Note: the PDK is modified. The flow below ran on ASAP7 with modified .lib files, in which the cells' delays, pin capacitances and power were randomly rescaled. The results are therefore not those of the original ASAP7. The other PDK files (.lef, .gds, wire RC) are unchanged.

**src/rtl/dp_pkg.sv**
```systemverilog
// Shared definitions for the dot-product feeder.
// Holds the default geometry of the DotProductSt engine, the feeder FSM
// state encoding and a small helper for sizing counters.
package dp_pkg;

    localparam int DP_PIXEL_N        = 10;
    localparam int DP_PIXEL_SIZE     = 10;
    localparam int DP_WEIGHT_SIZE    = 19;
    localparam int DP_VAL_SIZE       = 26;
    localparam int DP_PARALLEL       = 1;
    localparam int DP_RESULT_LATENCY = 8;
    localparam int DP_ADDR_W         = 4;

    typedef enum logic [2:0] {
        IDLE   = 3'd0,
        CLEAR  = 3'd1,
        STREAM = 3'd2,
        DRAIN  = 3'd3,
        DONE   = 3'd4
    } dp_state_e;

    // Bits needed to hold values 0..n-1, never less than one bit.
    function automatic int dp_cnt_w(input int n);
        return (n <= 2) ? 1 : $clog2(n);
    endfunction

endpackage

```
**src/rtl/dot_product_feeder_if.sv**
```systemverilog
// Load port of the dot-product feeder: one pixel/weight pair per cycle.
//   load_en     : write the pair this cycle
//   load_addr   : element index
//   load_pixel  : pixel data
//   load_weight : weight data (opaque fixed-point)
// master drives the port (memory side), slave is the feeder.
interface dot_product_feeder_if #(
    parameter int ADDR_W      = dp_pkg::DP_ADDR_W,
    parameter int PIXEL_SIZE  = dp_pkg::DP_PIXEL_SIZE,
    parameter int WEIGHT_SIZE = dp_pkg::DP_WEIGHT_SIZE
);
    logic                   load_en;
    logic [ADDR_W-1:0]      load_addr;
    logic [PIXEL_SIZE-1:0]  load_pixel;
    logic [WEIGHT_SIZE-1:0] load_weight;

    modport master (
        output load_en,
        output load_addr,
        output load_pixel,
        output load_weight
    );

    modport slave (
        input load_en,
        input load_addr,
        input load_pixel,
        input load_weight
    );
endinterface

```
**src/rtl/dp_feed_buffer.sv**
```systemverilog
// Pixel and weight register file for one dot-product vector.
// Ports:
//   clk, rst              : clock, synchronous active-high reset (clears all)
//   wr_en/wr_addr         : write one element; addresses >= PIXEL_N are dropped
//   wr_pixel/wr_weight    : write data
//   rd_beat               : beat index; lane j reads element rd_beat*PARALLEL+j
//   rd_pixels/rd_weights  : PARALLEL lanes packed lane 0 at the LSBs
module dp_feed_buffer
    import dp_pkg::*;
#(
    parameter int PIXEL_N     = DP_PIXEL_N,
    parameter int PIXEL_SIZE  = DP_PIXEL_SIZE,
    parameter int WEIGHT_SIZE = DP_WEIGHT_SIZE,
    parameter int PARALLEL    = DP_PARALLEL,
    parameter int ADDR_W      = DP_ADDR_W,
    parameter int BEAT_W      = 4
) (
    input  logic                            clk,
    input  logic                            rst,
    input  logic                            wr_en,
    input  logic [ADDR_W-1:0]               wr_addr,
    input  logic [PIXEL_SIZE-1:0]           wr_pixel,
    input  logic [WEIGHT_SIZE-1:0]          wr_weight,
    input  logic [BEAT_W-1:0]               rd_beat,
    output logic [PARALLEL*PIXEL_SIZE-1:0]  rd_pixels,
    output logic [PARALLEL*WEIGHT_SIZE-1:0] rd_weights
);

    localparam int BEATS = PIXEL_N / PARALLEL;

    logic [PIXEL_SIZE-1:0]  pix_q [PIXEL_N];
    logic [PIXEL_SIZE-1:0]  pix_d [PIXEL_N];
    logic [WEIGHT_SIZE-1:0] wgt_q [PIXEL_N];
    logic [WEIGHT_SIZE-1:0] wgt_d [PIXEL_N];

    // Address compare per entry: out-of-range addresses simply match nothing.
    always_comb begin
        pix_d = pix_q;
        wgt_d = wgt_q;
        for (int i = 0; i < PIXEL_N; i++) begin
            if (wr_en && (wr_addr == ADDR_W'(i))) begin
                pix_d[i] = wr_pixel;
                wgt_d[i] = wr_weight;
            end
        end
    end

    always_comb begin
        rd_pixels  = '0;
        rd_weights = '0;
        for (int b = 0; b < BEATS; b++) begin
            if (rd_beat == BEAT_W'(b)) begin
                for (int j = 0; j < PARALLEL; j++) begin
                    rd_pixels[j*PIXEL_SIZE +: PIXEL_SIZE]    = pix_q[b*PARALLEL + j];
                    rd_weights[j*WEIGHT_SIZE +: WEIGHT_SIZE] = wgt_q[b*PARALLEL + j];
                end
            end
        end
    end

    always_ff @(posedge clk) begin
        if (rst) begin
            for (int i = 0; i < PIXEL_N; i++) begin
                pix_q[i] <= '0;
                wgt_q[i] <= '0;
            end
        end else begin
            pix_q <= pix_d;
            wgt_q <= wgt_d;
        end
    end

endmodule

```
**src/rtl/dot_product_feeder.sv**
```systemverilog
// Source-side sequencer for one DotProductSt engine.
// Buffers a vector of pixels/weights, then on start clears the engine,
// streams PARALLEL lanes per beat, waits out the engine pipeline and
// captures the engine value as a registered result with a valid pulse.
// Ports:
//   clk, GlobalReset      : clock, synchronous active-high reset
//   load_bus (slave)      : pixel/weight write port, honoured only in IDLE
//   start                 : begin one dot product (ignored unless IDLE)
//   busy                  : high in CLEAR, STREAM and DRAIN
//   dp_clear              : reset pulse to the engine
//   Pixels/Weights        : engine operands, lane j at slice j
//   value_in              : engine result
//   result/result_valid   : captured dot product and its one-cycle strobe
//
// state  | meaning
// IDLE   | accepting loads and start
// CLEAR  | one cycle of dp_clear, operands zero
// STREAM | BEATS cycles of operands from the buffer
// DRAIN  | RESULT_LATENCY cycles of zero operands while the engine settles
// DONE   | capture value_in, pulse result_valid
module dot_product_feeder
    import dp_pkg::*;
#(
    parameter int PIXEL_N        = DP_PIXEL_N,
    parameter int PIXEL_SIZE     = DP_PIXEL_SIZE,
    parameter int WEIGHT_SIZE    = DP_WEIGHT_SIZE,
    parameter int PARALLEL       = DP_PARALLEL,
    parameter int VAL_SIZE       = DP_VAL_SIZE,
    parameter int RESULT_LATENCY = DP_RESULT_LATENCY,
    parameter int ADDR_W         = DP_ADDR_W
) (
    input  logic                            clk,
    input  logic                            GlobalReset,
    dot_product_feeder_if.slave             load_bus,
    input  logic                            start,
    output logic                            busy,
    output logic                            dp_clear,
    output logic [PARALLEL*PIXEL_SIZE-1:0]  Pixels,
    output logic [PARALLEL*WEIGHT_SIZE-1:0] Weights,
    input  logic [VAL_SIZE-1:0]             value_in,
    output logic [VAL_SIZE-1:0]             result,
    output logic                            result_valid
);

    localparam int BEATS   = PIXEL_N / PARALLEL;
    localparam int BEAT_W  = dp_cnt_w(BEATS);
    localparam int DRAIN_W = dp_cnt_w(RESULT_LATENCY + 1);

    localparam logic [BEAT_W-1:0]  LAST_BEAT  = BEAT_W'(BEATS - 1);
    localparam logic [DRAIN_W-1:0] DRAIN_LOAD =
        (RESULT_LATENCY > 0) ? DRAIN_W'(RESULT_LATENCY - 1) : '0;

    if (PIXEL_N % PARALLEL != 0) begin : g_bad_parallel
        $error("dot_product_feeder: PIXEL_N must be a multiple of PARALLEL");
    end
    if ((1 << ADDR_W) < PIXEL_N) begin : g_bad_addr_w
        $error("dot_product_feeder: ADDR_W too narrow for PIXEL_N");
    end

    dp_state_e                      state_q, state_d;
    logic [BEAT_W-1:0]              beat_q, beat_d;
    logic [DRAIN_W-1:0]             drain_q, drain_d;
    logic                           busy_q, busy_d;
    logic                           dp_clear_q, dp_clear_d;
    logic [PARALLEL*PIXEL_SIZE-1:0]  pixels_q, pixels_d;
    logic [PARALLEL*WEIGHT_SIZE-1:0] weights_q, weights_d;
    logic [VAL_SIZE-1:0]            result_q, result_d;
    logic                           result_valid_q, result_valid_d;

    logic                            buf_wr_en;
    logic [PARALLEL*PIXEL_SIZE-1:0]  buf_pixels;
    logic [PARALLEL*WEIGHT_SIZE-1:0] buf_weights;

    assign buf_wr_en = load_bus.load_en && (state_q == IDLE);

    // Read at the next beat index so the registered operands line up with
    // the beat the FSM is entering.
    dp_feed_buffer #(
        .PIXEL_N     (PIXEL_N),
        .PIXEL_SIZE  (PIXEL_SIZE),
        .WEIGHT_SIZE (WEIGHT_SIZE),
        .PARALLEL    (PARALLEL),
        .ADDR_W      (ADDR_W),
        .BEAT_W      (BEAT_W)
    ) u_buffer (
        .clk        (clk),
        .rst        (GlobalReset),
        .wr_en      (buf_wr_en),
        .wr_addr    (load_bus.load_addr),
        .wr_pixel   (load_bus.load_pixel),
        .wr_weight  (load_bus.load_weight),
        .rd_beat    (beat_d),
        .rd_pixels  (buf_pixels),
        .rd_weights (buf_weights)
    );

    always_comb begin
        state_d = state_q;
        beat_d  = beat_q;
        drain_d = drain_q;
        case (state_q)
            IDLE: begin
                if (start) begin
                    state_d = CLEAR;
                    beat_d  = '0;
                end
            end
            CLEAR: begin
                state_d = STREAM;
                beat_d  = '0;
            end
            STREAM: begin
                if (beat_q == LAST_BEAT) begin
                    drain_d = DRAIN_LOAD;
                    state_d = (RESULT_LATENCY == 0) ? DONE : DRAIN;
                end else begin
                    beat_d = beat_q + 1'b1;
                end
            end
            DRAIN: begin
                if (drain_q == '0) begin
                    state_d = DONE;
                end else begin
                    drain_d = drain_q - 1'b1;
                end
            end
            DONE: begin
                state_d = IDLE;
                beat_d  = '0;
            end
            default: begin
                state_d = IDLE;
                beat_d  = '0;
                drain_d = '0;
            end
        endcase

        // Outputs are decoded from the next state so they register in step
        // with the state they belong to.
        busy_d         = (state_d == CLEAR) || (state_d == STREAM) || (state_d == DRAIN);
        dp_clear_d     = (state_d == CLEAR);
        pixels_d       = (state_d == STREAM) ? buf_pixels  : '0;
        weights_d      = (state_d == STREAM) ? buf_weights : '0;
        result_valid_d = (state_d == DONE);
        result_d       = (state_d == DONE) ? value_in : result_q;
    end

    always_ff @(posedge clk) begin
        if (GlobalReset) begin
            state_q        <= IDLE;
            beat_q         <= '0;
            drain_q        <= '0;
            busy_q         <= 1'b0;
            dp_clear_q     <= 1'b0;
            pixels_q       <= '0;
            weights_q      <= '0;
            result_q       <= '0;
            result_valid_q <= 1'b0;
        end else begin
            state_q        <= state_d;
            beat_q         <= beat_d;
            drain_q        <= drain_d;
            busy_q         <= busy_d;
            dp_clear_q     <= dp_clear_d;
            pixels_q       <= pixels_d;
            weights_q      <= weights_d;
            result_q       <= result_d;
            result_valid_q <= result_valid_d;
        end
    end

    assign busy         = busy_q;
    assign dp_clear     = dp_clear_q;
    assign Pixels       = pixels_q;
    assign Weights      = weights_q;
    assign result       = result_q;
    assign result_valid = result_valid_q;

endmodule

```
**src/flat_wrapper.sv**
```systemverilog
// flat-port wrapper written by rule: the top's interface ports become plain ports
module dot_product_feeder_flat import dp_pkg::*;
#(
    parameter int PIXEL_N        = DP_PIXEL_N,
    parameter int PIXEL_SIZE     = DP_PIXEL_SIZE,
    parameter int WEIGHT_SIZE    = DP_WEIGHT_SIZE,
    parameter int PARALLEL       = DP_PARALLEL,
    parameter int VAL_SIZE       = DP_VAL_SIZE,
    parameter int RESULT_LATENCY = DP_RESULT_LATENCY,
    parameter int ADDR_W         = DP_ADDR_W
)
  (clk, GlobalReset, start, busy, dp_clear, Pixels, Weights, value_in, result, result_valid, load_bus_load_en, load_bus_load_addr, load_bus_load_pixel, load_bus_load_weight);
  dot_product_feeder_if #(.ADDR_W(ADDR_W), .PIXEL_SIZE(PIXEL_SIZE), .WEIGHT_SIZE(WEIGHT_SIZE)) load_bus_i ();
  input  logic clk;
  input  logic GlobalReset;
  input  logic start;
  output logic busy;
  output logic dp_clear;
  output logic [PARALLEL*PIXEL_SIZE-1:0] Pixels;
  output logic [PARALLEL*WEIGHT_SIZE-1:0] Weights;
  input  logic [VAL_SIZE-1:0] value_in;
  output logic [VAL_SIZE-1:0] result;
  output logic result_valid;
  input wire logic [$bits(load_bus_i.load_en)-1:0] load_bus_load_en;
  input wire logic [$bits(load_bus_i.load_addr)-1:0] load_bus_load_addr;
  input wire logic [$bits(load_bus_i.load_pixel)-1:0] load_bus_load_pixel;
  input wire logic [$bits(load_bus_i.load_weight)-1:0] load_bus_load_weight;
  assign load_bus_i.load_en = load_bus_load_en;
  assign load_bus_i.load_addr = load_bus_load_addr;
  assign load_bus_i.load_pixel = load_bus_load_pixel;
  assign load_bus_i.load_weight = load_bus_load_weight;
  dot_product_feeder #(.PIXEL_N(PIXEL_N), .PIXEL_SIZE(PIXEL_SIZE), .WEIGHT_SIZE(WEIGHT_SIZE), .PARALLEL(PARALLEL), .VAL_SIZE(VAL_SIZE), .RESULT_LATENCY(RESULT_LATENCY), .ADDR_W(ADDR_W)) u_core (.clk(clk), .GlobalReset(GlobalReset), .load_bus(load_bus_i), .start(start), .busy(busy), .dp_clear(dp_clear), .Pixels(Pixels), .Weights(Weights), .value_in(value_in), .result(result), .result_valid(result_valid));
endmodule
```
**config.mk**
```make
export PLATFORM = asap7
export DESIGN_NAME = dot_product_feeder_flat
export DESIGN_NICKNAME = d
export VERILOG_FILES = /design/src/rtl/dp_pkg.sv /design/src/rtl/dot_product_feeder_if.sv /design/src/rtl/dp_feed_buffer.sv /design/src/rtl/dot_product_feeder.sv /design/src/flat_wrapper.sv
export SDC_FILE = /design/constraint.sdc
export NUM_CORES = 1
export LEC_CHECK = 0
export BUFFER_PORTS_ARGS = -buffer_cell BUFx4_ASAP7_75t_R
export CAP_MARGIN = 20
export CORE_MARGIN = 1
export CORE_UTILIZATION = 40
export CORNER = TC
export DETAILED_ROUTE_END_ITERATION = 10
export GPL_TIMING_DRIVEN = 1
export PLACE_DENSITY = 0.63
export SLEW_MARGIN = 20
export SYNTH_ARGS = -nofsm -noshare
export SYNTH_HDL_FRONTEND = slang
export SYNTH_SLANG_ARGS = --single-unit
export TC_NLDM_LIB_FILES = /design/modified/asap7sc7p5t_AO_RVT_TT_nldm_211120.lib /design/modified/asap7sc7p5t_INVBUF_RVT_TT_nldm_220122.lib /design/modified/asap7sc7p5t_OA_RVT_TT_nldm_211120.lib /design/modified/asap7sc7p5t_SIMPLE_RVT_TT_nldm_211120.lib /design/modified/asap7sc7p5t_SEQ_RVT_TT_nldm_220123.lib
```
**constraint.sdc**
```tcl
# times in ps, capacitances in fF
create_clock -name clk -period 350 [get_ports clk]
set_input_delay 0 -clock clk [delete_from_list [all_inputs] [get_ports clk]]
set_output_delay 0 -clock clk [all_outputs]
set_load 1 [all_outputs]
```
**asap7_excerpts/config.mk**
```make
# From asap7/config.mk (excerpt)
# The design's config.mk overrides what is set with ?=.
export DONT_USE_CELLS          = *x1p*_ASAP7* *xp*_ASAP7*
export DONT_USE_CELLS          += SDF* ICG*
export IO_PLACER_H             ?= M4
export IO_PLACER_V             ?= M5
export PLACE_DENSITY ?= 0.60
export MIN_ROUTING_LAYER       ?= M2
export MIN_CLK_ROUTING_LAYER   ?= M4
export MAX_ROUTING_LAYER       ?= M7
```
**asap7_excerpts/tech.lef**
```lef
# From asap7/lef/asap7_tech_1x_201209.lef (excerpt)
LAYER M1
  TYPE ROUTING ;
  DIRECTION VERTICAL ;
  PITCH 0.036 ;
  WIDTH 0.018 ;
END M1
LAYER M2
  TYPE ROUTING ;
  DIRECTION HORIZONTAL ;
  WIDTH 0.018 ;
  PITCH 0.045 0.036 ;
END M2
LAYER M3
  TYPE ROUTING ;
  DIRECTION VERTICAL ;
  PITCH 0.036 ;
  WIDTH 0.018 ;
END M3
LAYER M4
  TYPE ROUTING ;
  DIRECTION HORIZONTAL ;
  PITCH 0.048 ;
  WIDTH 0.024 ;
END M4
LAYER M5
  TYPE ROUTING ;
  DIRECTION VERTICAL ;
  PITCH 0.048 ;
  WIDTH 0.024 ;
END M5
LAYER M6
  TYPE ROUTING ;
  DIRECTION HORIZONTAL ;
  PITCH 0.064 ;
  WIDTH 0.032 ;
END M6
LAYER M7
  TYPE ROUTING ;
  DIRECTION VERTICAL ;
  PITCH 0.064 ;
  WIDTH 0.032 ;
  TYPE ROUTING ;
  DIRECTION VERTICAL ;
END M7
# From asap7/lef/asap7sc7p5t_28_R_1x_220121a.lef (excerpt)
SITE asap7sc7p5t
  CLASS CORE ;
  SIZE 0.054 BY 0.270 ;
END asap7sc7p5t
```
**asap7_excerpts/setRC.tcl**
```tcl
# From asap7/setRC.tcl (excerpt)
# Resistance in kohm and capacitance in fF, per um of wire. Final timing uses extracted values instead.
set_layer_rc -layer M2 -resistance 4.62311E-02 -capacitance 1.84542E-01
set_layer_rc -layer M3 -resistance 3.63251E-02 -capacitance 1.53955E-01
set_layer_rc -layer M4 -resistance 2.03083E-02 -capacitance 1.89434E-01
set_layer_rc -layer M5 -resistance 1.93005E-02 -capacitance 1.71593E-01
set_layer_rc -layer M6 -resistance 1.18619E-02 -capacitance 1.76146E-01
set_layer_rc -layer M7 -resistance 1.25311E-02 -capacitance 1.47030E-01
set_wire_rc -signal -resistance 3.23151E-02 -capacitance 1.73323E-01
set_wire_rc -clock -resistance 5.13971E-02 -capacitance 1.44549E-01
```
**asap7_excerpts/modified/cells.lib**
```liberty
/* Modified .lib (not the original ASAP7 values) */
/* Excerpt of the modified library that the flow read. It holds, for a selection of cell families,
   the type with the most total area after synthesis of run 1. It also covers part of the worst
   setup path after synthesis of run 1. Delay tables are given for some arcs of that path, cut to
   the rows and columns near its slews and loads. Of an arc's conditions, only those that set its
   delay on the path are kept. Further tables are examples, with their first few index points only.
   All files have the units and conditions of the first. Other cells, attributes and tables are
   omitted. */
/* /design/modified/asap7sc7p5t_AO_RVT_TT_nldm_211120.lib (modified) */
library (asap7sc7p5t_AO_RVT_TT_nldm_211120) {
  delay_model : table_lookup;
  capacitive_load_unit (1,ff);
  leakage_power_unit : "1pW";
  time_unit : "1ps";
  voltage_unit : "1V";
  input_threshold_pct_fall : 50;
  input_threshold_pct_rise : 50;
  nom_voltage : 0.7;
  output_threshold_pct_fall : 50;
  output_threshold_pct_rise : 50;
  slew_lower_threshold_pct_fall : 10;
  slew_lower_threshold_pct_rise : 10;
  slew_upper_threshold_pct_fall : 90;
  slew_upper_threshold_pct_rise : 90;
  lu_table_template (delay_template_7x7_x1) {
    variable_1 : input_net_transition;
    variable_2 : total_output_net_capacitance;
  }
  cell (AO211x2_ASAP7_75t_R) {
    area : 0.23328;
    pin (Y) {
      direction : output;
      function : "(A1 * A2) + (B) + (C)";
      timing () {
        related_pin : "C";
        timing_sense : positive_unate;
        timing_type : combinational;
        when : "(A1 * !A2 * !B)";
        cell_rise (delay_template_7x7_x1) {
          index_1 ("10, 20, 40");
          index_2 ("1.44, 2.88, 5.76");
          values ( \
            "24.4746, 28.3627, 35.1076", \
            "28.1406, 32.0114, 38.753", \
            "34.7413, 38.6227, 45.4442" \
          );
        }
      }
    }
    pin (A1) {
      direction : input;
      capacitance : 1.00416;
      rise_capacitance : 0.987595;
      fall_capacitance : 1.00416;
    }
    pin (A2) {
      direction : input;
      capacitance : 0.946153;
      rise_capacitance : 0.93772;
      fall_capacitance : 0.946153;
    }
    pin (B) {
      direction : input;
      capacitance : 0.910349;
      rise_capacitance : 0.895144;
      fall_capacitance : 0.910349;
    }
    pin (C) {
      direction : input;
      capacitance : 0.954455;
      rise_capacitance : 0.954455;
      fall_capacitance : 0.952431;
    }
  }
  cell (AO221x1_ASAP7_75t_R) {
    area : 0.1458;
    leakage_power () {
      value : 70.8027;
    }
    pin (Y) {
      direction : output;
      function : "(A1 * A2) + (B1 * B2) + (C)";
    }
    pin (A1) {
      direction : input;
      capacitance : 0.52382;
      rise_capacitance : 0.516062;
      fall_capacitance : 0.52382;
    }
    pin (A2) {
      direction : input;
      capacitance : 0.485743;
      rise_capacitance : 0.483285;
      fall_capacitance : 0.485743;
    }
    pin (B1) {
      direction : input;
      capacitance : 0.574798;
      rise_capacitance : 0.574586;
      fall_capacitance : 0.574798;
    }
    pin (B2) {
      direction : input;
      capacitance : 0.538299;
      rise_capacitance : 0.538299;
      fall_capacitance : 0.53214;
    }
    pin (C) {
      direction : input;
      capacitance : 0.53464;
      rise_capacitance : 0.52753;
      fall_capacitance : 0.53464;
    }
  }
}
/* /design/modified/asap7sc7p5t_INVBUF_RVT_TT_nldm_220122.lib (modified) */
library (asap7sc7p5t_INVBUF_RVT_TT_nldm_211120) {
  lu_table_template (delay_template_7x7_x1) {
    variable_1 : input_net_transition;
    variable_2 : total_output_net_capacitance;
  }
  cell (BUFx2_ASAP7_75t_R) {
    area : 0.0729;
    leakage_power () {
      value : 84.5841;
    }
    pin (Y) {
      direction : output;
      function : "A";
    }
    pin (A) {
      direction : input;
      capacitance : 0.614421;
      rise_capacitance : 0.614421;
      fall_capacitance : 0.614364;
    }
  }
  cell (BUFx6f_ASAP7_75t_R) {
    area : 0.1458;
    pin (Y) {
      direction : output;
      function : "A";
      timing () {
        related_pin : "A";
        timing_sense : positive_unate;
        timing_type : combinational;
        cell_fall (delay_template_7x7_x1) {
          index_1 ("5, 10, 20");
          index_2 ("11.52, 23.04");
          values ( \
            "20.115, 26.2893", \
            "21.8073, 27.9911", \
            "25.067, 31.236" \
          );
        }
      }
    }
    pin (A) {
      direction : input;
      capacitance : 1.3833;
      rise_capacitance : 1.38194;
      fall_capacitance : 1.3833;
    }
  }
  cell (INVx1_ASAP7_75t_R) {
    area : 0.04374;
    leakage_power () {
      value : 27.1142;
    }
    pin (Y) {
      direction : output;
      function : "!A";
      timing () {
        related_pin : "A";
        timing_sense : negative_unate;
        timing_type : combinational;
        cell_rise (delay_template_7x7_x1) {
          index_1 ("5, 10, 20");
          index_2 ("0.72, 1.44");
          values ( \
            "5.04222, 7.18411", \
            "6.35053, 8.47961", \
            "8.46304, 11.1461" \
          );
        }
      }
    }
    pin (A) {
      direction : input;
      capacitance : 0.681921;
      rise_capacitance : 0.681921;
      fall_capacitance : 0.681612;
    }
  }
}
/* /design/modified/asap7sc7p5t_OA_RVT_TT_nldm_211120.lib (modified) */
library (asap7sc7p5t_OA_RVT_TT_nldm_211120) {
  lu_table_template (delay_template_7x7_x1) {
    variable_1 : input_net_transition;
    variable_2 : total_output_net_capacitance;
  }
  power_lut_template (power_template_7x7_x1) {
    variable_1 : input_transition_time;
    variable_2 : total_output_net_capacitance;
  }
  cell (OA211x2_ASAP7_75t_R) {
    area : 0.11664;
    leakage_power () {
      value : 98.2365;
    }
    pin (Y) {
      direction : output;
      function : "(A1 * B * C) + (A2 * B * C)";
      internal_power () {
        related_pin : "C";
        when : "(!A1 * A2 * B)";
        rise_power (power_template_7x7_x1) {
          index_1 ("5, 10");
          index_2 ("1.44, 2.88, 5.76");
          values ( \
            "0.155083, 0.160177, 0.166686", \
            "0.153459, 0.158668, 0.165623" \
          );
        }
      }
    }
    pin (A1) {
      direction : input;
      capacitance : 0.517378;
      rise_capacitance : 0.51211;
      fall_capacitance : 0.517378;
    }
    pin (A2) {
      direction : input;
      capacitance : 0.547922;
      rise_capacitance : 0.54765;
      fall_capacitance : 0.547922;
    }
    pin (B) {
      direction : input;
      capacitance : 0.417441;
      rise_capacitance : 0.417441;
      fall_capacitance : 0.410802;
    }
    pin (C) {
      direction : input;
      capacitance : 0.428721;
      rise_capacitance : 0.428721;
      fall_capacitance : 0.419607;
    }
  }
  cell (OA21x2_ASAP7_75t_R) {
    area : 0.10206;
    pin (Y) {
      direction : output;
      function : "(A1 * B) + (A2 * B)";
      timing () {
        related_pin : "B";
        timing_sense : positive_unate;
        timing_type : combinational;
        when : "(A1 * !A2)";
        cell_fall (delay_template_7x7_x1) {
          index_1 ("10, 20, 40");
          index_2 ("1.44, 2.88");
          values ( \
            "19.0843, 22.1289", \
            "22.7537, 25.7982", \
            "28.9624, 32.1228" \
          );
        }
      }
    }
    pin (A1) {
      direction : input;
      capacitance : 0.587965;
      rise_capacitance : 0.579974;
      fall_capacitance : 0.587965;
    }
    pin (A2) {
      direction : input;
      capacitance : 0.619984;
      rise_capacitance : 0.618959;
      fall_capacitance : 0.619984;
    }
    pin (B) {
      direction : input;
      capacitance : 0.607013;
      rise_capacitance : 0.607013;
      fall_capacitance : 0.599018;
    }
  }
  cell (OA31x2_ASAP7_75t_R) {
    area : 0.2187;
    pin (Y) {
      direction : output;
      function : "(A1 * B1) + (A2 * B1) + (A3 * B1)";
      timing () {
        related_pin : "A3";
        timing_sense : positive_unate;
        timing_type : combinational;
        cell_rise (delay_template_7x7_x1) {
          index_1 ("10, 20");
          index_2 ("1.44, 2.88");
          values ( \
            "26.9464, 30.946", \
            "29.984, 33.9441" \
          );
        }
      }
    }
    pin (A1) {
      direction : input;
      capacitance : 0.934661;
      rise_capacitance : 0.917497;
      fall_capacitance : 0.934661;
    }
    pin (A2) {
      direction : input;
      capacitance : 0.939496;
      rise_capacitance : 0.924051;
      fall_capacitance : 0.939496;
    }
    pin (A3) {
      direction : input;
      capacitance : 1.12746;
      rise_capacitance : 1.12746;
      fall_capacitance : 1.1259;
    }
    pin (B1) {
      direction : input;
      capacitance : 0.531908;
      rise_capacitance : 0.531908;
      fall_capacitance : 0.523692;
    }
  }
}
/* /design/modified/asap7sc7p5t_SIMPLE_RVT_TT_nldm_211120.lib (modified) */
library (asap7sc7p5t_SIMPLE_RVT_TT_nldm_211120) {
  lu_table_template (delay_template_7x7_x1) {
    variable_1 : input_net_transition;
    variable_2 : total_output_net_capacitance;
  }
  power_lut_template (power_template_7x7_x1) {
    variable_1 : input_transition_time;
    variable_2 : total_output_net_capacitance;
  }
  cell (AND3x1_ASAP7_75t_R) {
    area : 0.08748;
    leakage_power () {
      value : 73.5548;
    }
    pin (Y) {
      direction : output;
      function : "(A * B * C)";
      timing () {
        related_pin : "A";
        timing_sense : positive_unate;
        timing_type : combinational;
        cell_rise (delay_template_7x7_x1) {
          index_1 ("5, 10, 20");
          index_2 ("0.72, 1.44");
          values ( \
            "16.6464, 19.5211", \
            "17.6312, 20.5418", \
            "19.8095, 22.6364" \
          );
        }
      }
    }
    pin (A) {
      direction : input;
      capacitance : 0.878735;
      rise_capacitance : 0.877762;
      fall_capacitance : 0.878735;
    }
    pin (B) {
      direction : input;
      capacitance : 0.823992;
      rise_capacitance : 0.823992;
      fall_capacitance : 0.80624;
    }
    pin (C) {
      direction : input;
      capacitance : 0.822912;
      rise_capacitance : 0.822912;
      fall_capacitance : 0.803523;
    }
  }
  cell (NAND2x1_ASAP7_75t_R) {
    area : 0.08748;
    leakage_power () {
      value : 42.8807;
    }
    pin (Y) {
      direction : output;
      function : "(!A) + (!B)";
      timing () {
        related_pin : "A";
        timing_sense : negative_unate;
        timing_type : combinational;
        cell_rise (delay_template_7x7_x1) {
          index_1 ("5, 10, 20");
          index_2 ("0.72, 1.44, 2.88");
          values ( \
            "11.1035, 14.2752, 20.4614", \
            "12.939, 16.2148, 22.3803", \
            "16.8532, 20.0673, 26.3093" \
          );
        }
      }
      internal_power () {
        related_pin : "B";
        rise_power (power_template_7x7_x1) {
          index_1 ("5, 10, 20");
          index_2 ("0.72, 1.44");
          values ( \
            "0.213285, 0.221769", \
            "0.204894, 0.211541", \
            "0.196593, 0.201651" \
          );
        }
      }
    }
    pin (A) {
      direction : input;
      capacitance : 1.0694;
      rise_capacitance : 1.0694;
      fall_capacitance : 1.03029;
    }
    pin (B) {
      direction : input;
      capacitance : 1.06956;
      rise_capacitance : 1.06795;
      fall_capacitance : 1.06956;
    }
  }
  cell (NOR2x1_ASAP7_75t_R) {
    area : 0.08748;
    leakage_power () {
      value : 64.8296;
    }
    pin (Y) {
      direction : output;
      function : "(!A * !B)";
      timing () {
        related_pin : "A";
        timing_sense : negative_unate;
        timing_type : combinational;
        cell_rise (delay_template_7x7_x1) {
          index_1 ("5, 10, 20");
          index_2 ("0.72, 1.44");
          values ( \
            "8.54645, 11.13", \
            "9.93105, 12.535", \
            "12.1294, 15.0269" \
          );
        }
      }
    }
    pin (A) {
      direction : input;
      capacitance : 1.08147;
      rise_capacitance : 1.04084;
      fall_capacitance : 1.08147;
    }
    pin (B) {
      direction : input;
      capacitance : 1.09855;
      rise_capacitance : 1.09855;
      fall_capacitance : 1.09589;
    }
  }
  cell (OR4x1_ASAP7_75t_R) {
    area : 0.10206;
    leakage_power () {
      value : 44.4134;
    }
    pin (Y) {
      direction : output;
      function : "(A) + (B) + (C) + (D)";
    }
    pin (A) {
      direction : input;
      capacitance : 0.870416;
      rise_capacitance : 0.870416;
      fall_capacitance : 0.865047;
    }
    pin (B) {
      direction : input;
      capacitance : 0.805708;
      rise_capacitance : 0.789968;
      fall_capacitance : 0.805708;
    }
    pin (C) {
      direction : input;
      capacitance : 0.799754;
      rise_capacitance : 0.784062;
      fall_capacitance : 0.799754;
    }
    pin (D) {
      direction : input;
      capacitance : 0.828159;
      rise_capacitance : 0.809996;
      fall_capacitance : 0.828159;
    }
  }
  cell (OR5x1_ASAP7_75t_R) {
    area : 0.11664;
    pin (Y) {
      direction : output;
      function : "(A) + (B) + (C) + (D) + (E)";
      timing () {
        related_pin : "B";
        timing_sense : positive_unate;
        timing_type : combinational;
        cell_fall (delay_template_7x7_x1) {
          index_1 ("10, 20, 40");
          index_2 ("1.44, 2.88");
          values ( \
            "38.5462, 44.6279", \
            "40.3326, 46.4208", \
            "43.9662, 50.0493" \
          );
        }
      }
    }
    pin (A) {
      direction : input;
      capacitance : 0.754325;
      rise_capacitance : 0.754325;
      fall_capacitance : 0.752334;
    }
    pin (B) {
      direction : input;
      capacitance : 0.685714;
      rise_capacitance : 0.668908;
      fall_capacitance : 0.685714;
    }
    pin (C) {
      direction : input;
      capacitance : 0.683289;
      rise_capacitance : 0.666001;
      fall_capacitance : 0.683289;
    }
    pin (D) {
      direction : input;
      capacitance : 0.684209;
      rise_capacitance : 0.66728;
      fall_capacitance : 0.684209;
    }
    pin (E) {
      direction : input;
      capacitance : 0.738678;
      rise_capacitance : 0.720523;
      fall_capacitance : 0.738678;
    }
  }
  cell (XNOR2x2_ASAP7_75t_R) {
    area : 0.16038;
    leakage_power () {
      value : 184.499;
    }
    pin (Y) {
      direction : output;
      function : "(A * B) + (!A * !B)";
      timing () {
        related_pin : "A";
        timing_sense : positive_unate;
        timing_type : combinational;
        when : "B";
        cell_rise (delay_template_7x7_x1) {
          index_1 ("5, 10, 20");
          index_2 ("1.44, 2.88, 5.76");
          values ( \
            "16.9815, 19.8474, 24.769", \
            "17.8769, 20.7424, 25.665", \
            "19.6202, 22.4762, 27.3805" \
          );
        }
      }
    }
    pin (A) {
      direction : input;
      capacitance : 1.36172;
      rise_capacitance : 1.35575;
      fall_capacitance : 1.36172;
    }
    pin (B) {
      direction : input;
      capacitance : 1.31649;
      rise_capacitance : 1.31649;
      fall_capacitance : 1.17008;
    }
  }
}
/* /design/modified/asap7sc7p5t_SEQ_RVT_TT_nldm_220123.lib (modified) */
library (asap7sc7p5t_SEQ_RVT_TT_nldm_220123) {
  lu_table_template (delay_template_7x7) {
    variable_1 : input_net_transition;
    variable_2 : total_output_net_capacitance;
  }
  power_lut_template (passive_power_template_7x1) {
    variable_1 : input_transition_time;
  }
  cell (DFFHQNx1_ASAP7_75t_R) {
    area : 0.2916;
    leakage_power () {
      value : 105.679;
    }
    pin (QN) {
      direction : output;
      function : "IQN";
      timing () {
        related_pin : "CLK";
        timing_sense : non_unate;
        timing_type : rising_edge;
        cell_fall (delay_template_7x7) {
          index_1 ("5, 10");
          index_2 ("0.72, 1.44, 2.88");
          values ( \
            "27.2379, 30.3775, 35.3669", \
            "28.2812, 31.4199, 36.4099" \
          );
        }
      }
    }
    pin (CLK) {
      direction : input;
      capacitance : 0.50322;
      rise_capacitance : 0.502935;
      fall_capacitance : 0.50322;
      internal_power () {
        when : "(!D * !QN)";
        fall_power (passive_power_template_7x1) {
          index_1 ("5, 10");
          values ( \
            "0.585314, 0.581813" \
          );
        }
      }
    }
    pin (D) {
      direction : input;
      capacitance : 0.592351;
      rise_capacitance : 0.592351;
      fall_capacitance : 0.589048;
    }
    ff (IQN,IQNN) {
      clocked_on : "CLK";
      next_state : "!D";
    }
  }
}
```
The following results are with the modified .lib, not the original.
* Use of the excerpt's cells after synthesis of run 1 *
instances and area
  cell                           number  area of all instances (um^2)
  DFFHQNx1                       358     104.393
  OA211x2                        333     38.841
  NAND2x1                        280     24.494
  INVx1                          264     11.547
  BUFx2                          121     8.821
  AO221x1                        38      5.540
  OA31x2                         17      3.718
  OA21x2                         29      2.960
  AND3x1                         29      2.537
  NOR2x1                         29      2.537
  OR4x1                          19      1.939
  AO211x2                        5       1.166
  BUFx6f                         5       0.729
  OR5x1                          4       0.467
  XNOR2x2                        1       0.160
  types not in the excerpt (23)  257     28.679
  all cells                      1789    238.529

* Worst setup path after synthesis of run 1, arc by arc *
No wires, ideal clock.

launch
  kind = register to register
  clock arrival at the launching flip-flop = 0.0 ps

arcs
  cell      timing arc  transitions  input slew (ps)  load (fF)  arc delay (ps)  output arrival (ps)
  DFFHQNx1  CLK->QN     rise->fall   0.0              0.72       26.2            26.2
  BUFx3     A->Y        fall->fall   11.3             6.41       23.5            49.7
  BUFx3     A->Y        fall->fall   17.4             7.48       26.7            76.4
  OR5x1     B->Y        fall->fall   19.6             1.92       42.3            118.7
  OA21x2    B->Y        fall->fall   21.0             1.15       22.5            141.1
  BUFx4f    A->Y        fall->fall   10.6             8.50       23.0            164.1
  BUFx6f    A->Y        fall->fall   17.3             12.79      24.9            189.0
  OAI22x1   A2->Y       fall->rise   17.7             0.95       15.3            204.3
  AO211x2   C->Y        rise->rise   22.9             1.13       28.3            232.6
  OA31x2    A3->Y       rise->rise   12.9             0.59       25.5            258.0

at the end point
  arrival = 258.0 ps
  required time = 338.0 ps
  setup slack = 79.9 ps

The following results are with the modified .lib, not the original.
==> run metrics, run 1 <==
most frequent CP cell OR3x1; Placer Congestion ~0.57; core area 592 µm²; Post-Syn Nets approximately 1,900; DP Worst Slack about 13 ps; Crit path largest cell delay 62 ps; share of total power in sequential cells between 50% and 60%; Synth Instances about 1,800; Unique masters post-synth 38; register area share after synthesis 43.8%; H-tree depth 1; FP Rows 90; Mapped Area between 200 and 250 µm²; Max Cap Viol 0; crit path launch type flip-flop; initial core utilization approximately two fifths; WL/cell 2.75 µm; Final TNS setup 0 ps; RSZ-0062 raised after global routing false; YS warnings 1; Antenna Nets Post-Route 0; Worst Hold Launch load_bus_load_weight[1]; CTS tree done; M3 wire length between 2000 and 3000 µm; CTS sink count ~360; TritonRoute pass-1 iters 6; ys async rst share 0%; CP max FO 22; Inserted Clock Buffers 20; root buf cell BUFx8; final cycle utilization of the critical path a little over nine tenths; Crit Path Class flip-flop to flip-flop; share of layout cells above drive strength 1 42.2%; Final #Nets ~2,100; worst relative slew slack 42.9%; via/cell ratio approximately 8; area of the die ~700 µm²; Tot Pwr roughly 2.4 mW; most common cell after layout, fill and taps aside DFFHQNx1; Reg-to-Reg End u_core.u_buffer.wgt_q[113]$_SDFFE_PP0P_; later-pin clock latency in the skew report 88 ps; IO buf count 120; worst min-delay path class input pin to flip-flop; Post-synth top flop DFFHQNx1; n_diodes 0; Die Height 26.4 µm; crit-path cells NAND2x2 -> OR3x1 -> OR3x1 -> OR3x1 -> BUFx6f -> NAND2x1 -> OA211x2 -> BUFx2; Worst EP arrival 411 ps; slowest cell on the critical path DFFHQNx1; # IOs 121; Worst R2R Path Depth 8; vias 18,300; Fin. Hold Viols 0; # DRC 0; pwr/cell area about 9000 nW/µm²; Sw Ratio between 20 and 30%; Setup crit end kind flip-flop; Final Worst Setup Slack between 10 and 15 ps; CTS Buffer Depth 3; P&R area growth vs syn 14.3%; M4 wire len 668 µm; Crit. Startpoint u_core.state_q[0]$_SDFF_PP0_; Final Instance Area ~270 µm²; number of global-route vias before repair between 15,000 and 20,000; Reg2Reg Setup Slack approximately 13 ps; Post-DP HPWL 3640 µm; crit path to u_core.u_buffer.wgt_q[113]$_SDFFE_PP0P_; f_max a little under 3000 MHz; largest net degree at the start of global routing 110; Switch Pwr about 0.61 mW; Clock transition at path regs 21 ps; Slew Limit Fails 0; Leakage 153 nW; DP Area roughly 250 µm²; clock share of power 36.1%; grt total ovfl 0; M2 wire length 2410 µm; DIE WIDTH between 20 and 30 µm; most frequent cells in the layout DFFHQNx1 (358), OA211x2 (333), NAND2x1 (280); R2R Path Start u_core.state_q[0]$_SDFF_PP0_; Final setup viols 0; Combinational Power Share about 9.7%; Int Pwr roughly 1.8 mW; post-CTS sizing 0; First DRT Iteration DRCs slightly above 500; #FFs+latches synth between 300 and 400; fin crit period ~340 ps; Max VDD drop ~0.0046 V; run status completed; gr usage total 10.3%; Top Metal Used M5; filler cell count 2,821; first-pass GRT wire length between 9000 and 10,000 µm; Worst Tran Pin Value approximately 180 ps; routed wire length 6130 µm; Setup Skew 10.9 ps; Critical Path RT 424 ps; syn avg cell area approximately 0.13 µm²
==> how the worst min path moves through the flow <==
stage	end	slack, ps	depth (start not counted)
final	u_core.u_buffer.wgt_q[39]$_SDFFE_PP0P_	2	4
after global routing	u_core.u_buffer.wgt_q[39]$_SDFFE_PP0P_	0.4	4
after CTS	u_core.u_buffer.wgt_q[42]$_SDFFE_PP0P_	0.5	4
after detailed placement	u_core.drain_q[0]$_SDFFE_PP0P_	30	2
after global placement	u_core.drain_q[0]$_SDFFE_PP0P_	30	2
after floorplan	u_core.drain_q[0]$_SDFFE_PP0P_	-1	1
==> power groups by stage <==
stage          Combinational, mW  Clock [mW]  Sequential [mW]
2_1_floorplan              0.145           0             1.33
3_3_place_gp               0.192           0             1.34
3_5_place_dp               0.193           0             1.34
5_1_grt                    0.242       0.898             1.29
4_1_cts                    0.227       0.865             1.30
6_report                   0.233       0.862             1.30
==> state kept, by name, indices dropped and copies added, names as in the netlist <==
name / cells
u_core.u_buffer.pix_q: 100
u_core.state_q: 3
u_core.drain_q: 4
u_core.busy: 1
u_core.beat_q: 4
u_core.Weights: 19
u_core.Pixels: 10
u_core.u_buffer.wgt_q: 190
u_core.result: 26
u_core.dp_clear: 1
==> Yosys cell counts (2+ instances only) <==
library cell	number	area share [%]
DFFHQNx1	358	44
OA211x2	333	16
NAND2x1	280	10
INVx1	264	4.8
BUFx2	121	3.7
AO21x1	58	2.1
AO221x1	38	2.3
OAI22x1	31	1.9
AND3x1	29	1.1
NOR2x1	29	1.1
OA21x2	29	1.2
BUFx3	25	0.92
AO32x1	24	1.2
AO33x2	24	1.5
AND2x2	19	0.70
OR4x1	19	0.81
OA31x2	17	1.6
AO22x1	12	0.66
OAI21x1	12	0.59
OR3x1	12	0.44
OR2x2	10	0.37
AND4x1	8	0.34
AOI21x1	6	0.29
AO211x2	5	0.49
BUFx6f	5	0.31
OR5x1	4	0.20
BUFx12f	3	0.33
AND5x1	2	0.098
BUFx4f	2	0.098
NAND2x2	2	0.12
==> cell type report <==
class,count,area (µm²),share of cell area [%]
Clock buffer,28,7.04,2.58
Clock inverter,7,0.846,0.310
Inverter,265,11.6,4.27
Multi-Input combinational cell,1010,110,40.3
Sequential cell,358,104,38.3
Tap cell,180,5.25,1.93
Timing Repair Buffer,385,33.7,12.4
==> critical path, delay by kind of cell, from the launching register on <==
| kind | cells | cell delay [ps] |
|---|---|---|
| simple gates | 5 | 166 |
| flops | 1 | 62 |
| buf+inv | 2 | 55 |
| compound gates | 1 | 29 |
==> logic make-up after synthesis <==
logic type      Yosys count  share of synthesized area, %
xor+xnor                  2                         0.134
simple gates            416                          15.6
flops                   358                          43.8
compound gates          592                          30.3
buf+inv                 421                          10.2
==> metrics by stage <==
stage	instances	util (%)	hold slack, ps
5_1_grt	2233	46.1	0.364
2_1_floorplan	1789	-	-0.998
3_5_place_dp	1985	42.1	29.7
6_report	2233	46.1	1.55
3_3_place_gp	1985	42.1	29.8
4_1_cts	2228	46.0	0.504
==> layer usage <==
layer | vias up | track usage (%)
M7 | - | 0
M4 | 130 | 2.21
M6 | 0 | 0
M5 | 0 | 1.32
M3 | 1323 | 20.9
M1 | 6763 | -
M2 | 10100 | 25.4
==> what timing repair did <==
item	CTS	global route
hold buffers	208	2
endpoints found under the hold margin	324	5
setup endpoints to repair	0	11
setup buffers	0	3
(Power assumes the default switching activity.)
==> run 2: changes to the inputs <==
PLACE_DENSITY = 0.65   (was 0.63)
clock period = 290 ps   (was 350 ps; I/O delays follow)
The following results are with the modified .lib, not the original.
==> run 2 against run 1 <==
The run now ends with setup timing unresolved. Setup slack got worse by 16 ps. Via count rose by 1.9%. Routed wire length grew 2.5%. Sequential cell count is the same. Critical path depth increased by 1. Design area rose by 2.6%. Sequential share of layout area is 0.94 points lower. Non-clock buffer count is 42 higher. First-iteration DRC count is 2.9% lower.
==> run metrics, run 2 (synthesis results as in run 1) <==
run status complete, but fails checks; violated checks setup timing; gr usage total 10.2%; DP Area approximately 260 µm²; FP Rows 90; Post-DP HPWL between 3000 and 4000 µm; CTS sink count ~360; # DRC 0; filler cell count about 2,800; Max VDD drop around 0.0050 V; IO buf count 120; M4 wire len between 600 and 700 µm; Reg with most FFs u_core.u_buffer.wgt_q; routed wire length around 6300 µm; placed instance count slightly above 2,000; fin crit period between 200 and 300 ps; Worst EP arrival about 370 ps; DP Worst Slack between 0.8 and 0.9 ps; Antenna Nets Post-Route 0; initial core utilization around two fifths; final design utilization a little under half; Setup crit end kind flip-flop; first-pass GRT wire length just over 9000 µm; most common cell after layout, fill and taps aside DFFHQNx1; TritonRoute pass-1 iters 4; Final Worst Setup Slack -2.39 ps; most frequent cells in the layout DFFHQNx1 (353), OA211x2 (333), NAND2x1 (279); Final setup viols 11; Max Cap Viol 0; Setup Skew about 12 ps; pwr/cell area between 10,000 and 15,000 nW/µm²; CP top delay family compound AO/OA/AOI/OAI gates; Final #Nets about 2,100; crit-path cells BUFx6f -> INVx1 -> AO21x1 -> OA21x2 -> BUFx6f -> BUFx6f -> AO32x1 -> AO22x2 -> OA21x2; grt total ovfl 0; later-pin clock latency in the skew report 88 ps; area of the die ~700 µm²; First DRT Iteration DRCs about 500; Inserted Clock Buffers 20; H-tree depth 1; DIE WIDTH 26.4 µm; WP buf/inv 4; Final Instance Area roughly 280 µm²; Die Height 26.4 µm; Placer Congestion 0.568; f_max approximately 3400 MHz; Final TNS setup -13.6 ps; P&R area growth vs syn 17.3%; vias ~19,000; CTS tree done; # IOs around 120; Crit Path Class flip-flop to flip-flop; Worst Tran Pin Value ~170 ps; n_diodes 0; RSZ-0062 raised after global routing true; CTS Buffer Depth 3; M3 wire length between 3000 and 4000 µm; Crit path largest cell delay about 44 ps; root buf cell BUFx8; worst min-delay path class input pin to flip-flop; via/cell ratio slightly above 8; slowest cell on the critical path DFFHQNx2; number of global-route vias before repair between 15,000 and 20,000; final cycle utilization of the critical path 101%; largest net degree at the start of global routing around 110; worst relative slew slack 47.3%; WL/cell between 2 and 3 µm; Slew Limit Fails 0; post-route insts no fill between 2,000 and 2,500; Leakage 164 nW; crit path launch type flip-flop; share of layout cells above drive strength 1 roughly 44%; most frequent CP cell BUFx6f; core area just under 600 µm²; Clock transition at path regs between 15 and 20 ps; M2 wire length 2410 µm; Fin. Hold Viols 0; Largest register FFs 190; CP max FO 18; Critical Path RT 367 ps
-- run 2: where the power goes --
part           total (mW)  switching, mW  internal [mW]
Sequential           1.56         0.0234           1.54
Clock                1.07          0.549          0.518
Combinational       0.300          0.162          0.138
-- run 2: final timing paths --
path                                                from                      endpoint  slack (ps)  cells after the start
setup / recovery            u_core.state_q[0]$_SDFF_PP0_   u_core.Pixels[7]$_SDFF_PP0_          -2                      9
hold / removal                               GlobalReset  u_core.state_q[2]$_SDFF_PP0_           2                      6
setup reg to reg            u_core.state_q[0]$_SDFF_PP0_   u_core.Pixels[7]$_SDFF_PP0_          -2                      9
hold reg to reg   u_core.u_buffer.pix_q[28]$_SDFFE_PP0P_   u_core.Pixels[8]$_SDFF_PP0_          55                      2
-- run 2: area by class of cell --
cell class                 instances  area (µm²)  share of cell area [%]
multi-input combinational       1010         110                    39.3
sequential                       358         104                    37.3
timing repair buffer             427        40.2                    14.4
inverter                         265        11.6                    4.16
clock buffer                      32        7.80                    2.79
tap                              180        5.25                    1.88
clock inverter                     4       0.365                   0.130
-- run 2: layer usage --
metal  GRT usage (%)  share of wire, %  up-vias
M1                 -                 -     6848
M2              24.8                38    10400
M3              21.3                49     1298
M4              2.16                11       93
M5              1.34               1.6        0
M6                 0                 0        0
M7                 0                 0        -
-- run 2: stage by stage --
step	total power [mW]	hold slack (ps)
2_1_floorplan	1.78	-0.998
3_3_place_gp	1.86	29.3
3_5_place_dp	1.87	29.6
4_1_cts	2.93	0.172
5_1_grt	2.98	0.642
6_report	2.93	1.82
-- run 2: tightest hold or removal path, cell delays in order --
cell and delay [ps]:
BUFx2 12, BUFx2 14, BUFx2 14, BUFx4 19, BUFx2 25, NOR2x1 13
-- run 2: what timing repair did --
action,4_1_cts,5_1_grt
gates cloned,0,4
hold buffers,190,6
setup buffers,0,4
gates resized for setup,4,41
pin swaps,1,6
endpoints found under the setup margin,79,130
hold endpoints to repair,326,14
==> run 3: changes to the inputs <==
SYNTH_HIERARCHICAL = 1   (was unset)
SYNTH_MINIMUM_KEEP_SIZE = 0   (was unset)
The following results are with the modified .lib, not the original.
==> run 3 against run 2 <==
The flow still finishes with violations (setup timing). Maximum frequency shrank 18%. Global-route usage rose by 0.83 points. Via count fell by 3.3%. Critical endpoint is now u_core/Weights[3]$_SDFF_PP0_. Critical path type unchanged. Non-clock buffer count grew 87.
==> run metrics, run 3 <==
run status complete, but fails checks; violated checks setup timing; f_max 2800 MHz; Die Height around 26 µm; filler cell count 2,554; worst min-delay path class input pin to flip-flop; # DRC 0; vias 18,000; area of the die around 670 µm²; Setup Skew 11.1 ps; via/cell ratio 8.32; most common cell after layout, fill and taps aside DFFHQNx1; YS warnings 34; pwr/cell area about 10,000 nW/µm²; gr usage total roughly 11%; Final Worst Setup Slack -66.7 ps; DP Worst Slack -70.8 ps; top area cells in the synthesized netlist DFFHQNx1 (46%), OA211x2 (17%), NAND2x1 (12%); TritonRoute pass-1 iters 6; Mapped Area 228 µm²; Leakage about 190 nW; grt total ovfl 0; Inserted Clock Buffers 19; Worst EP arrival 430 ps; FP Rows 88; worst relative slew slack between 60% and 70%; Final Instance Area a little under 300 µm²; Reg with most FFs u_core/u_buffer/wgt_q; Max Cap Viol 0; DIE WIDTH between 20 and 30 µm; Hold WS 1.44 ps; Antenna Nets Post-Route 0; Largest register FFs 190; core area about 570 µm²; # IOs 121; RSZ-0062 raised after global routing true; Yosys top cell area share 45.8%; CTS sink count around 360; routed wire length 6590 µm; P&R area growth vs syn 26.4%; Final #Nets between 2,000 and 2,500; n_diodes 0; later-pin clock latency in the skew report between 80 and 90 ps; root buf cell BUFx8; #FFs+latches synth ~360; Tot Pwr a little under 3 mW; Crit Path Class flip-flop to flip-flop; share of layout cells above drive strength 1 56.0%; Worst Tran Pin Value around 120 ps; first-pass GRT wire length around 9300 µm; initial core utilization about two fifths; Unique masters post-synth 35; syn avg cell area roughly 0.14 µm²; fin crit period 357 ps; IO buf count 120; biggest area consumer among synthesized cells DFFHQNx1; most frequent cells in the layout DFFHQNx1 (356), OA211x2 (342), NAND2x1 (239); top-count cell post-synth DFFHQNx1; Critical Path RT 363 ps; Final setup viols 334; First DRT Iteration DRCs between 500 and 600; WL/cell 3.04 µm; Slew Limit Fails 0; Final TNS setup -7490 ps; largest net degree at the start of global routing 67; crit path launch type flip-flop; Post-Syn Nets between 1,500 and 2,000; Synth Instances 1,601; number of global-route vias before repair 15,600; H-tree depth 1; Post-synth top flop DFFHQNx1; Setup crit end kind flip-flop; Clock transition at path regs between 20 and 25 ps; final cycle utilization of the critical path 123%; CTS tree done; CTS Buffer Depth 3; synth cell count leaders DFFHQNx1 (358), OA211x2 (342), NAND2x1 (325); Fin. Hold Viols 0; Post-DP HPWL between 3000 and 4000 µm; register area share after synthesis a little under half; Max VDD drop about 0.0043 V; Placer Congestion 0.555; CP max FO 10; ys async rst share 0%; DP Area between 200 and 250 µm²
## run 3: cell types whose count changed in the layout (fill, tap and decap cells not counted), sizes merged, moves of 23 or more
cell	change
OA22	+74
BUF	+82
NOR2	-24
AO21	-32
INV	-188
AND3	+30
NAND2	+48
AO221	-33
OR3	+36
AO32	-23
AO33	-23
## run 3: critical path: stages (launching register included)
cell and delay (ps):
DFFHQNx2 46, OR2x2 26, OAI21x1 13, AO22x2 29
AO21x1 25, BUFx6f 23, INVx4 7, BUFx6f 15
OR4x2 46, BUFx10 28, OA21x2 29, AND3x1 14
OAI21x1 13, AND3x1 19
## run 3: final cells by class
cell class              count  area (µm²)  area share, %
well taps                 176        5.13           1.78
clock inverters             6       0.744          0.258
repair buffers            514        55.2           19.2
multi-input cells        1012         112           38.9
clock buffers              27        6.91           2.40
inverters                  76        3.48           1.21
flip-flops and latches    358         104           36.2
## run 3: layer usage
layer	global-route usage (%)	up-vias	routed length (µm)
M1	-	6484	-
M2	27.9	10100	2560
M3	21.9	1391	3150
M4	2.53	109	778
M5	1.54	0	99
M6	0	0	0
M7	0	-	0
## run 3: cells by family (layout without fill, tap and decap cells)
kind of cell    after synthesis  in the layout  share of synthesized area (%)
buf+inv                     231            623                           7.31
simple gates                475            475                           18.6
compound gates              537            537                           28.3
flops                       358            358                           45.8
## run 3: power breakdown
| group | leakage [nW] | internal [mW] | switching [mW] | total, mW |
|---|---|---|---|---|
| logic | 148 | 0.148 | 0.156 | 0.305 |
| clock network | 6.95 | 0.469 | 0.547 | 1.02 |
| registers | 36.2 | 1.54 | 0.0269 | 1.56 |
## run 3: worst paths after layout
kind / end / slack [ps] / cells past startpoint / from
setup / recovery: u_core/Weights[3]$_SDFF_PP0_ / -67 / 13 / u_core/state_q[0]$_SDFF_PP0_
hold / removal: u_core/u_buffer/wgt_q[155]$_SDFFE_PP0P_ / 1 / 4 / load_bus_load_weight[3]
setup reg to reg: u_core/Weights[3]$_SDFF_PP0_ / -67 / 13 / u_core/state_q[0]$_SDFF_PP0_
hold reg to reg: u_core/drain_q[2]$_SDFFE_PP0P_ / 55 / 2 / u_core/drain_q[2]$_SDFFE_PP0P_
## run 3: repair_timing
action                     in CTS  in global routing
pin swaps                      39                 17
hold buffers                  201                  1
cloned                         33                 10
gates resized for setup       172                106
hold endpoints to repair      327                  1
setup buffers                  18                 22
setup endpoints to repair     218                311
## run 3: stage by stage
stage               utilization, %  cells
floorplan                        -   1601
global placement              43.3   1852
detailed placement            43.3   1852
CTS                           49.4   2136
global route                  50.9   2169
finish                        50.9   2169
